File: src/rtl/alu_rs_pkg.sv
// Shared types and constants for the ALU reservation station.
// ALUC encodings mirror the downstream ALU decode.
package alu_rs_pkg;

    localparam int ALU_RS_TAG_W  = 4;
    localparam int ALU_RS_DATA_W = 32;
    localparam int ALUC_W        = 4;

    localparam logic [ALUC_W-1:0] ALUC_ADDU = 4'b0000;
    localparam logic [ALUC_W-1:0] ALUC_SUBU = 4'b0001;
    localparam logic [ALUC_W-1:0] ALUC_ADD  = 4'b0010;
    localparam logic [ALUC_W-1:0] ALUC_SUB  = 4'b0011;
    localparam logic [ALUC_W-1:0] ALUC_AND  = 4'b0100;
    localparam logic [ALUC_W-1:0] ALUC_OR   = 4'b0101;
    localparam logic [ALUC_W-1:0] ALUC_XOR  = 4'b0110;
    localparam logic [ALUC_W-1:0] ALUC_NOR  = 4'b0111;
    // LUI and SLL ignore the opcode LSB in the ALU (100x / 111x)
    localparam logic [ALUC_W-1:0] ALUC_LUI  = 4'b1000;
    localparam logic [ALUC_W-1:0] ALUC_SLTU = 4'b1010;
    localparam logic [ALUC_W-1:0] ALUC_SLT  = 4'b1011;
    localparam logic [ALUC_W-1:0] ALUC_SRA  = 4'b1100;
    localparam logic [ALUC_W-1:0] ALUC_SRL  = 4'b1101;
    localparam logic [ALUC_W-1:0] ALUC_SLL  = 4'b1110;

    typedef struct packed {
        logic                     rdy;
        logic [ALU_RS_DATA_W-1:0] val;
        logic [ALU_RS_TAG_W-1:0]  tag;
    } rs_src_t;

    typedef struct packed {
        logic                    busy;
        logic [ALUC_W-1:0]       aluc;
        logic [ALU_RS_TAG_W-1:0] dtag;
        rs_src_t                 s1;
        rs_src_t                 s2;
    } rs_entry_t;

endpackage

File: src/rtl/alu_rs_select.sv
// Oldest-eligible picker: age[j][i]=1 means entry j is older than entry i.
// Produces a one-hot grant plus a valid flag.
module alu_rs_select #(
    parameter int N = 4
) (
    input  logic [N-1:0]        elig,
    input  logic [N-1:0][N-1:0] age,
    output logic [N-1:0]        grant,
    output logic                valid
);

    generate
        for (genvar gi = 0; gi < N; gi++) begin : g_pick
            logic [N-1:0] older;
            for (genvar gj = 0; gj < N; gj++) begin : g_col
                assign older[gj] = age[gj][gi];
            end
            assign grant[gi] = elig[gi] & ~|(elig & older);
        end
    endgenerate

    assign valid = |elig;

endmodule

File: src/rtl/alu_rs.sv
// Reservation station feeding the ALU: CDB wakeup, age-ordered select, registered issue.
// Optional performance counters are built when ALU_RS_PERF_EN is defined.
module alu_rs
    import alu_rs_pkg::*;
#(
    parameter int RS_DEPTH = 4,
    parameter int TAG_W    = ALU_RS_TAG_W,
    parameter int DATA_W   = ALU_RS_DATA_W
) (
    input  logic              clk,
    input  logic              rst,
    input  logic              flush,
    input  logic              disp_valid,
    output logic              disp_ready,
    input  logic [3:0]        disp_aluc,
    input  logic [TAG_W-1:0]  disp_tag,
    input  logic              disp_s1_rdy,
    input  logic [DATA_W-1:0] disp_s1_val,
    input  logic [TAG_W-1:0]  disp_s1_tag,
    input  logic              disp_s2_rdy,
    input  logic [DATA_W-1:0] disp_s2_val,
    input  logic [TAG_W-1:0]  disp_s2_tag,
    input  logic              cdb_valid,
    input  logic [TAG_W-1:0]  cdb_tag,
    input  logic [DATA_W-1:0] cdb_data,
    output logic              iss_valid,
    input  logic              iss_ready,
    output logic [3:0]        iss_aluc,
    output logic [DATA_W-1:0] iss_src1,
    output logic [DATA_W-1:0] iss_src2,
    output logic [TAG_W-1:0]  iss_tag
`ifdef ALU_RS_PERF_EN
    ,
    output logic [31:0]       perf_issue_cnt,
    output logic [31:0]       perf_full_cnt
`endif
);

    rs_entry_t                       entry_reg [RS_DEPTH];
    logic [RS_DEPTH-1:0][RS_DEPTH-1:0] age_reg;
    logic [RS_DEPTH-1:0]             busy;
    logic [RS_DEPTH-1:0]             elig;
    logic [RS_DEPTH-1:0]             grant;
    logic [RS_DEPTH-1:0]             alloc_oh;
    logic                            sel_valid;
    logic                            disp_fire;
    logic                            issue_load;
    rs_entry_t                       new_entry;
    logic [3:0]                      sel_aluc;
    logic [DATA_W-1:0]               sel_src1;
    logic [DATA_W-1:0]               sel_src2;
    logic [TAG_W-1:0]                sel_tag;

    generate
        for (genvar gi = 0; gi < RS_DEPTH; gi++) begin : g_state
            assign busy[gi] = entry_reg[gi].busy;
            assign elig[gi] = entry_reg[gi].busy & entry_reg[gi].s1.rdy & entry_reg[gi].s2.rdy;
        end
    endgenerate

    alu_rs_select #(.N(RS_DEPTH)) u_select (
        .elig  (elig),
        .age   (age_reg),
        .grant (grant),
        .valid (sel_valid)
    );

    assign disp_ready = ~&busy;
    assign disp_fire  = disp_valid & disp_ready;
    assign issue_load = (~iss_valid | iss_ready) & sel_valid;

    always_comb begin
        logic found;
        alloc_oh = '0;
        found    = 1'b0;
        for (int i = 0; i < RS_DEPTH; i++) begin
            if (!busy[i] && !found) begin
                alloc_oh[i] = 1'b1;
                found       = 1'b1;
            end
        end
    end

    // A source still pending at dispatch can be satisfied by the broadcast of the same edge
    always_comb begin
        new_entry        = '0;
        new_entry.busy   = 1'b1;
        new_entry.aluc   = disp_aluc;
        new_entry.dtag   = disp_tag;
        new_entry.s1.tag = disp_s1_tag;
        new_entry.s2.tag = disp_s2_tag;
        new_entry.s1.rdy = disp_s1_rdy | (cdb_valid & (disp_s1_tag == cdb_tag));
        new_entry.s2.rdy = disp_s2_rdy | (cdb_valid & (disp_s2_tag == cdb_tag));
        new_entry.s1.val = disp_s1_rdy ? disp_s1_val : cdb_data;
        new_entry.s2.val = disp_s2_rdy ? disp_s2_val : cdb_data;
    end

    always_comb begin
        sel_aluc = '0;
        sel_src1 = '0;
        sel_src2 = '0;
        sel_tag  = '0;
        for (int i = 0; i < RS_DEPTH; i++) begin
            if (grant[i]) begin
                sel_aluc = sel_aluc | entry_reg[i].aluc;
                sel_src1 = sel_src1 | entry_reg[i].s1.val;
                sel_src2 = sel_src2 | entry_reg[i].s2.val;
                sel_tag  = sel_tag  | entry_reg[i].dtag;
            end
        end
    end

    always_ff @(posedge clk) begin
        if (rst || flush) begin
            for (int i = 0; i < RS_DEPTH; i++) begin
                entry_reg[i].busy <= 1'b0;
            end
            age_reg <= '0;
        end else begin
            for (int i = 0; i < RS_DEPTH; i++) begin
                if (cdb_valid && entry_reg[i].busy) begin
                    if (!entry_reg[i].s1.rdy && entry_reg[i].s1.tag == cdb_tag) begin
                        entry_reg[i].s1.rdy <= 1'b1;
                        entry_reg[i].s1.val <= cdb_data;
                    end
                    if (!entry_reg[i].s2.rdy && entry_reg[i].s2.tag == cdb_tag) begin
                        entry_reg[i].s2.rdy <= 1'b1;
                        entry_reg[i].s2.val <= cdb_data;
                    end
                end
                if (issue_load && grant[i]) begin
                    entry_reg[i].busy <= 1'b0;
                end
                // New entry is younger than every currently busy entry
                if (disp_fire) begin
                    if (alloc_oh[i]) begin
                        entry_reg[i] <= new_entry;
                        age_reg[i]   <= '0;
                    end else begin
                        age_reg[i] <= (age_reg[i] & ~alloc_oh) | (busy[i] ? alloc_oh : '0);
                    end
                end
            end
        end
    end

    always_ff @(posedge clk) begin
        if (rst) begin
            iss_valid <= 1'b0;
            iss_aluc  <= '0;
            iss_src1  <= '0;
            iss_src2  <= '0;
            iss_tag   <= '0;
        end else if (flush) begin
            iss_valid <= 1'b0;
        end else if (issue_load) begin
            iss_valid <= 1'b1;
            iss_aluc  <= sel_aluc;
            iss_src1  <= sel_src1;
            iss_src2  <= sel_src2;
            iss_tag   <= sel_tag;
        end else if (iss_ready) begin
            iss_valid <= 1'b0;
        end
    end

`ifdef ALU_RS_PERF_EN
    always_ff @(posedge clk) begin
        if (rst) begin
            perf_issue_cnt <= '0;
            perf_full_cnt  <= '0;
        end else begin
            if (iss_valid && iss_ready) begin
                perf_issue_cnt <= perf_issue_cnt + 32'd1;
            end
            if (disp_valid && !disp_ready) begin
                perf_full_cnt <= perf_full_cnt + 32'd1;
            end
        end
    end
`endif

endmodule

File: config.mk
export PLATFORM = ihp-sg13g2
export DESIGN_NAME = alu_rs
export DESIGN_NICKNAME = d
export VERILOG_FILES = /design/src/rtl/alu_rs_pkg.sv /design/src/rtl/alu_rs_select.sv /design/src/rtl/alu_rs.sv
export SDC_FILE = /design/constraint.sdc
export NUM_CORES = 1
export LEC_CHECK = 0
export BUFFER_PORTS_ARGS = -buffer_cell sg13g2_buf_2
export CORE_AREA = 22 22 316 290
export DETAILED_ROUTE_END_ITERATION = 7
export DIE_AREA = 0 0 338 312
export PLACE_DENSITY = 0.76
export SLEW_MARGIN = 20
export SYNTH_ARGS = -nofsm -noshare
export SYNTH_HDL_FRONTEND = slang
export SYNTH_SLANG_ARGS = --single-unit
export TNS_END_PERCENT = 100
File: constraint.sdc
create_clock -name clk -period 1.25 [get_ports clk]
set_input_delay 0.0625 -clock clk [delete_from_list [all_inputs] [get_ports clk]]
set_output_delay 0.0625 -clock clk [all_outputs]
set_load 0.02 [all_outputs]
==> flow_metrics.tcl, run 1 <==
set metrics [dict create \
    status "finished, violations left" \
    violations "setup timing" \
    power_density_nw_per_um2 599 \
    cp-start-kind "flip-flop" \
    crit_start "entry_reg[0][82]" \
    layout_common_cells "nand3_1, tiehi, dfrbpq_1" \
    setup_tns_ns -54.80 \
    ys_seq_area_share_pct 49.6 \
    final_core_util_pct 75.4 \
    cp_top_family "buffers and inverters" \
    worstPathCellList "buf_8 -> buf_16 -> nand2_2 -> buf_1 -> nor4_2 -> buf_2 -> and2_2 -> buf_8 -> buf_16 -> buf_16 -> nand2_2 -> nand3_1" \
    areaGrowthSynthToFinish_pct 41.0 \
    overflow 0 \
    post-place-ws_ns -0.275 \
    whs_ns 0.0564 \
    synth_top_area_share_pct 49.6 \
    ioPinCount 198 \
    dr_wl_metal4_mm 15.8 \
    clock_path_buffers 3 \
    worst_pin_slew_ns 0.288 \
    syn_avg_cell_area_um2 16.9 \
    setup_violations 373 \
    stdcell_count 3495 \
    crit_buf_inv 7 \
    antenna_found_initial 0 \
    drtAntennaViolNets 0 \
    critical_path_arrival_ns 1.73 \
    cts_tree "built" \
    h-tree-depth 3 \
    p_total_mw 35.1 \
    drtIter0Drc 2225 \
    worst_path_max_delay_cell "dfrbpq_2" \
    dpl_cell_area_um2 48600 \
    min_path_type "input pin to flip-flop" \
    fmax_mhz 639 \
    crit_path_frequent_cell "buf_16" \
    first_global_vias 21600 \
    layout_min_cycle_time_ns 1.57 \
    largest_reg_flops 332 \
    avgRoutedWirePerCell_um 37.1 \
    gp_congestion 0.538 \
    grtUsageTotal_pct 13.8 \
    hp-start "cdb_data[7]" \
    path_clk_slew_ns 0.03 \
    diodes 0 \
    syn_inst 2466 \
    cp_slowest_stage_delay_ns 0.22 \
    grt_pass1_wl_mm 169 \
    start_util_pct 53.5 \
    layout_setup_ws_ns -0.316 \
    relSlewSlack_pct 88.5 \
    dpl.cell_count 3232 \
    metal2_length_mm 61.3 \
    fp.dieH_um 312 \
    first_pass_iters 7 \
    yosys-top-cells-area "dfrbpq_1, nand3_1, o21ai_1, a221oi_1, nand2_1" \
    path_class "flip-flop to flip-flop" \
    grt_max_degree 9 \
    rsz0062_at_grt "true" \
    fillCellCount 2763 \
    critical_path.max_fanout 8 \
    hold_viol 0 \
    cts_sinks 421 \
    place_hpwl_mm 85.1 \
    via_per_inst 6.78 \
    clockRootBuffer "buf_16" \
    final_nets 3617 \
    critPathRequiredTime_ns 1.41 \
    finClkSkew_ns 0.0116 \
    drc 0 \
    ys_ff_latch 421 \
    clk_latency_ns 0.30 \
    period_share_pct 125 \
    yosysTopAreaCell "dfrbpq_1" \
    ir_worst_vdd_uv 9980 \
    layout_commonest_cell "nand3_1" \
    drv_cap 0 \
    fanout_violations 0 \
    crit_path_end_kind "flip-flop" \
    die_x_um 338 \
    p_leak_nw 1870 \
    numPortBuffers 197 \
    drv_slew 0 \
    synthesis.area_um2 41600 \
    core_um2 77700 \
    ys.warnings.count 1 \
    tap_cells 0 \
    vias 23700 \
    cts_buffers 62 \
    postLayoutCellArea_um2 58600 \
    drive_gt1_share_pct 25.6 \
    synth_cell_types 35 \
    row_count 70 \
    wl_metal3_mm 52.1 \
    r2r_start "entry_reg[0][82]" \
    die_area_um2 105000 \
    drt-total-wl_mm 130 \
]
[synthesized netlist by cell type, drive strengths merged]
cell type and count:
o21ai 273, nor4 12, dfrbpq 421, a221oi 146, nor2 21, buf 311
a21o 1, or2 2, or4 10, nand3 525, nand4 9, xor2 14
and2 12, nand2b 2, mux2 56, inv 153, nor3 88, nand2 277
xnor2 26, a21oi 90, and4 1, a22oi 2, nand3b 1, and3 7
tiehi 1, nor2b 5
[layout make-up]
type                            count  area (µm²)  area share [%]
Sequential cell                   421       20700            35.2
Timing Repair Buffer              854       14600            25.0
Tie cell                          421        3060            5.21
Clock buffer                       66        2970            5.07
Inverter                          153         846            1.44
Multi-Input combinational cell   1580       16400            28.1
[timing repair]
| item | CTS | global route |
|---|---|---|
| hold buffers | 81 | 0 |
| gates cloned | 0 | 0 |
| pin swaps | 95 | 277 |
| endpoints found under the hold margin | 307 | 0 |
| setup buffers | 42 | 87 |
| endpoints found under the setup margin | 370 | 390 |
| gates resized for setup | 187 | 385 |
[metal layers]
metal	track usage [%]	part of all wire, %	up-vias
Metal2	34.1	47	11100
Metal4	1.25	12	60
Metal5	0	0.28	-
Metal1	-	-	10600
Metal3	21.4	40	1905
[worst register-to-register path: cells and delay by family, from the launching register on]
family / cells / stage delay [ns]
flip-flops: 1 / 0.22
AND/OR/NAND/NOR: 5 / 0.54
buffers and inverters: 7 / 0.69
[kinds of logic (layout without fill, tap and decap cells)]
kind of cell           Yosys count  in the layout  share of synthesized area [%]
buffers and inverters          464           1073                           13.0
AO/OA/AOI/OAI                  512            512                           13.1
XOR/XNOR                        40             40                           1.40
other                            1            421                         0.0175
flip-flops                     421            421                           49.6
multiplexers                    56             56                           2.44
AND/OR/NAND/NOR                972            972                           20.5
[power breakdown]
part	internal [mW]	switching, mW
logic	1.23	1.59
registers	19.9	0.527
clock network	7.62	4.29
[final timing paths]
check / slack [ns] / depth (start not counted) / end
hold / removal: 0.06 / 3 / entry_reg[1][11]
hold reg to reg: 0.30 / 2 / iss_src1[14]
setup reg to reg: -0.32 / 12 / entry_reg[2][63]
setup / recovery: -0.32 / 12 / entry_reg[2][63]
No activity file was read; power rests on OpenSTA's default activity.
==> run 2: changes to the inputs <==
--- a/config.mk
+++ b/config.mk
@@ -10,6 +10,7 @@
 export DETAILED_ROUTE_END_ITERATION = 7
 export DIE_AREA = 0 0 338 312
 export PLACE_DENSITY = 0.76
+export SETUP_SLACK_MARGIN = 0.5
 export SLEW_MARGIN = 20
 export SYNTH_ARGS = -nofsm -noshare
 export SYNTH_HDL_FRONTEND = slang
==> flow_metrics.tcl, run 2 (synthesized netlist as in run 1, its figures left out) <==
set metrics [dict create \
    path_clk_slew_ns 0.03 \
    relSlewSlack_pct 87.7 \
    clockRootBuffer "buf_16" \
    drive_gt1_share_pct 27.4 \
    dpl_cell_area_um2 48800 \
    overflow 0 \
    p_leak_nw 1850 \
    place_hpwl_mm 85.1 \
    drv_slew 0 \
    drc 0 \
    fp.dieH_um 312 \
    grtUsageTotal_pct 14.4 \
    first_pass_iters 5 \
    numPortBuffers 197 \
    core_um2 77700 \
    crit_start "entry_reg[1][82]" \
    grt_max_degree 9 \
    switching_power_mw 6.45 \
    setup_violations 389 \
    layout_setup_ws_ns -0.299 \
    netSwitchingFraction_pct 18.3 \
    drv_cap 0 \
    tap_cells 0 \
    worst_path_max_delay_cell "dfrbpq_2" \
    fanout_violations 0 \
    layout_common_cells "nand3_1, tiehi, dfrbpq_1" \
    metal3_usage_pct 21.3 \
    row_count 70 \
    avgRoutedWirePerCell_um 38.3 \
    rrSetupSlack_ns -0.30 \
    ir_worst_vdd_uv 16400 \
    fillCellCount 2617 \
    clock_path_buffers 3 \
    critical_path.max_fanout 6 \
    drt-total-wl_mm 135 \
    diodes 0 \
    power_density_nw_per_um2 592 \
    gp_congestion 0.532 \
    use_metal4_pct 2.27 \
    finClkSkew_ns 0.0108 \
    die_x_um 338 \
    ioPinCount 198 \
    path_class "flip-flop to flip-flop" \
    seqPwrFrac_pct 58.0 \
    largest_reg_flops 332 \
    first_global_vias 22400 \
    areaGrowthSynthToFinish_pct 42.9 \
    worst_pin_slew_ns 0.307 \
    clk_latency_ns 0.30 \
    crit_path_end_kind "flip-flop" \
    cts_sinks 421 \
    start_util_pct 53.5 \
    p_total_mw 35.2 \
    endpoint "age_reg[13]" \
    layout_min_cycle_time_ns 1.55 \
    postLayoutCellArea_um2 59400 \
    cts_tree "built" \
    grtUsagemetal2_pct 35.5 \
    multiInputGateArea_um2 16700 \
    drtIter0Drc 3042 \
    cp-start-kind "flip-flop" \
    regArea_um2 20600 \
    min_path_type "input pin to flip-flop" \
    die_area_um2 105000 \
    status "finished, violations left" \
    cts_buffers 62 \
    combPwrFrac_pct 8.3 \
    top_usage_layer "Metal2" \
    rsz0062_at_grt "true" \
    antenna_found_initial 0 \
    drtAntennaViolNets 0 \
    setup_tns_ns -49.17 \
    final_core_util_pct 76.4 \
    hold_viol 0 \
    rr_worst_depth 15 \
    period_share_pct 124 \
    h-tree-depth 3 \
    fmax_mhz 646 \
    critical_path_arrival_ns 1.71 \
    cp_slowest_stage_delay_ns 0.23 \
    final_nets 3639 \
    grt_pass1_wl_mm 175 \
    critPathRequiredTime_ns 1.41 \
    regToRegEndpoint "age_reg[13]" \
    crit_path_frequent_cell "buf_1" \
    vias 24800 \
    min_path_cells 4 \
    internal_power_mw 28.7 \
    r2r_start "entry_reg[1][82]" \
    clockPowerShare_pct 33.7 \
    worstPathCellList "buf_8 -> nor2b_2 -> buf_1 -> buf_1 -> buf_1 -> buf_1 -> buf_1 -> buf_1 -> buf_1 -> buf_1 -> buf_1 -> buf_1 -> buf_1 -> o21ai_1 -> a21oi_1" \
    via_per_inst 7.05 \
    violations "setup timing" \
    layout_commonest_cell "nand3_1" \
]
-- run 2: through the flow --
step / cells / hold WS [ns] / setup WS [ns]
after CTS: 3468 / 0.00534 / -0.0981
after global placement: 3240 / 0.258 / -0.229
after floorplan: 2886 / 0.158 / -0.0291
final: 3517 / 0.0439 / -0.299
after global routing: 3517 / 0.0204 / -0.327
after detailed placement: 3242 / 0.263 / -0.422
-- run 2: worst min path at each step --
stage | end | start | slack (ns)
final | entry_reg[0][82] | flush | 0.04
after global routing | entry_reg[0][82] | flush | 0.02
after CTS | entry_reg[0][82] | flush | 0.005
after detailed placement | entry_reg[0][75] | disp_tag[1] | 0.26
after global placement | entry_reg[0][75] | disp_tag[1] | 0.26
after floorplan | entry_reg[0][74] | disp_tag[0] | 0.16
-- run 2: layout make-up --
class / count / area share, %
clock buffers: 66 / 5.00
inverters: 153 / 1.41
multi-input cells: 1580 / 28.2
flip-flops and latches: 421 / 34.8
tie cells: 421 / 5.14
repair buffers: 876 / 25.5
-- run 2: per-layer routing --
layer | vias to the layer above | wire [µm]
Metal4 | 111 | 20300
Metal5 | - | 672
Metal3 | 2498 | 52400
Metal1 | 10700 | -
Metal2 | 11500 | 61400
-- run 2: power groups by stage --
| stage | Clock, mW | Sequential, mW | Combinational [mW] |
|---|---|---|---|
| after floorplan | 0 | 20.3 | 1.41 |
| after global placement | 0 | 20.4 | 2.04 |
| final | 11.9 | 20.4 | 2.90 |
| after detailed placement | 0 | 20.5 | 2.14 |
| after CTS | 11.7 | 20.3 | 2.46 |
| after global routing | 12.3 | 20.5 | 3.10 |
-- run 2: critical path: cells and delay by family (launching register included) --
kind	cells	cell delay, ns
buffers and inverters	12	0.91
DFF	1	0.23
AOI/OAI and AO/OA	2	0.15
and+or+nand+nor	1	0.12
-- run 2: repair_timing --
action                     4_1_cts  5_1_grt
hold buffers                    81        0
pin swaps                      225      161
setup endpoints to repair      427      430
resized for setup              386      203
setup buffers                   79       49
hold endpoints to repair       295        0
==> run 3: changes to the inputs <==
--- a/config.mk
+++ b/config.mk
@@ -6,10 +6,11 @@
 export NUM_CORES = 1
 export LEC_CHECK = 0
 export BUFFER_PORTS_ARGS = -buffer_cell sg13g2_buf_2
-export CORE_AREA = 22 22 316 290
+export CORE_AREA = 22 22 313 287
+export CTS_BUF_LIST = sg13g2_buf_8
 export DETAILED_ROUTE_END_ITERATION = 7
-export DIE_AREA = 0 0 338 312
-export PLACE_DENSITY = 0.76
+export DIE_AREA = 0 0 335 309
+export PLACE_DENSITY = 0.77
 export SETUP_SLACK_MARGIN = 0.5
 export SLEW_MARGIN = 20
 export SYNTH_ARGS = -nofsm -noshare
==> flow_metrics.tcl, run 3 (synthesized netlist as in run 1, its figures left out) <==
set metrics [dict create \
    status "finished, violations left" \
    violations "setup timing" \
    tap_cells 0 \
    numPortBuffers 197 \
    layout_setup_ws_ns -0.309 \
    crit_path_end_kind "flip-flop" \
    row_count 69 \
    die_area_um2 104000 \
    grt_pass1_wl_mm 172 \
    clock_path_buffers 3 \
    avgRoutedWirePerCell_um 36.5 \
    fanout_violations 0 \
    grtUsagemetal2_pct 35.8 \
    fmax_mhz 641 \
    critical_path.max_fanout 8 \
    antenna_found_initial 0 \
    drv_slew 0 \
    setup_tns_ns -56.01 \
    path_class "flip-flop to flip-flop" \
    die_x_um 335 \
    relSlewSlack_pct 87.0 \
    cts_sinks 421 \
    path_clk_slew_ns 0.04 \
    crit_start "entry_reg[1][82]" \
    critPathRequiredTime_ns 1.43 \
    drtIter0Drc 2588 \
    areaGrowthSynthToFinish_pct 36.8 \
    use_metal4_pct 1.35 \
    grt_max_degree 9 \
    clk_latency_ns 0.34 \
    diodes 0 \
    final_nets 3620 \
    overflow 0 \
    layout_min_cycle_time_ns 1.56 \
    ir_worst_vdd_uv 9420 \
    largest_reg_flops 332 \
    metal3_usage_pct 21.8 \
    hold_viol 0 \
    drc 0 \
    finClkSkew_ns 0.0223 \
    first_global_vias 22200 \
    setup_violations 380 \
    drtAntennaViolNets 0 \
    drive_gt1_share_pct 26.7 \
    ioPinCount 198 \
    top_usage_layer "Metal2" \
    cp-start-kind "flip-flop" \
    drt-total-wl_mm 128 \
    h-tree-depth 3 \
    r2r_start "entry_reg[1][82]" \
    start_util_pct 54.8 \
    stdcell_count 3500 \
    rsz0062_at_grt "true" \
    min_path_cells 3 \
    place_hpwl_mm 82.6 \
    layout_commonest_cell "nand3_1" \
    vias 24200 \
    fp.dieH_um 309 \
    dpl.cell_count 3205 \
    core_um2 75900 \
    p_leak_nw 1800 \
    clockRootBuffer "buf_8" \
    critical_path_arrival_ns 1.74 \
    drv_cap 0 \
    cts_buffers 62 \
    regToRegEndpoint "iss_src1[10]" \
    fillCellCount 2738 \
    min_path_type "input pin to flip-flop" \
    grtUsageTotal_pct 14.3 \
    period_share_pct 125 \
    first_pass_iters 5 \
    cts_tree "built" \
    power_density_nw_per_um2 538 \
    rr_worst_depth 12 \
    rrSetupSlack_ns -0.31 \
    via_per_inst 6.93 \
    hp-start "cdb_data[25]" \
    hold_end "entry_reg[1][29]" \
    worst_pin_slew_ns 0.325 \
    layout_common_cells "nand3_1, tiehi, dfrbpq_1" \
    gp_congestion 0.529 \
]
## run 3: changes by cell type in the layout (fill, tap and decap cells not counted), sizes merged
cell,previous run,this run
inv,153,156
dlygate4sd3,81,84
buf,861,838
## run 3: worst max-delay path, cell delays in order (launching register included)
cell	delay, ns
dfrbpq_2	0.21
buf_1	0.09
buf_1	0.08
buf_1	0.07
nand4_1	0.05
nand4_1	0.15
buf_4	0.15
buf_16	0.10
buf_8	0.09
buf_8	0.08
nor3_2	0.10
a221oi_1	0.08
a221oi_1	0.16
## run 3: cell type report
type | count | area, µm² | share of cell area (%)
sequential | 421 | 20700 | 36.3
multi-input combinational | 1580 | 16700 | 29.3
timing repair buffer | 857 | 14200 | 24.9
tie | 421 | 3060 | 5.37
clock buffer | 65 | 1530 | 2.69
inverter | 153 | 835 | 1.47
clock inverter | 3 | 16.3 | 0.0287
## run 3: worst max-delay path by stage
stage | end | slack [ns]
6_report | iss_src1[10] | -0.31
5_1_grt | iss_src2[5] | -0.39
4_1_cts | iss_src1[5] | -0.09
3_5_place_dp | iss_src2[13] | -0.25
3_3_place_gp | iss_src2[14] | -0.20
2_1_floorplan | iss_src1[17] | -0.03
## run 3: metrics by stage
stage	utilization, %	instance area [µm²]	power, mW	hold WS (ns)	worst slack [ns]
3_3_place_gp	63.5	48200	22.4	0.251	-0.201
3_5_place_dp	63.5	48200	22.5	0.256	-0.250
4_1_cts	72.9	55300	30.0	0.00351	-0.0897
5_1_grt	75.0	56900	31.2	-0.0306	-0.386
6_report	75.0	56900	30.6	0.0291	-0.309
2_1_floorplan	-	45900	21.7	0.158	-0.0291
## run 3: power by group
part | switching, mW | internal [mW] | total (mW)
Clock | 3.55 | 3.84 | 7.39
Sequential | 0.521 | 19.8 | 20.3
Combinational | 1.61 | 1.24 | 2.85
## run 3: layer usage
metal	wire, µm	part of all wire [%]	vias to the layer above
Metal1	-	-	10600
Metal2	58000	45	11200
Metal3	52000	41	2257
Metal4	16900	13	96
Metal5	789	0.62	-
## run 3: repair_timing
item,in CTS,in global routing
hold endpoints to repair,321,0
pin swaps,414,144
setup buffers,98,45
hold buffers,84,0
setup endpoints to repair,423,472
resized for setup,396,156
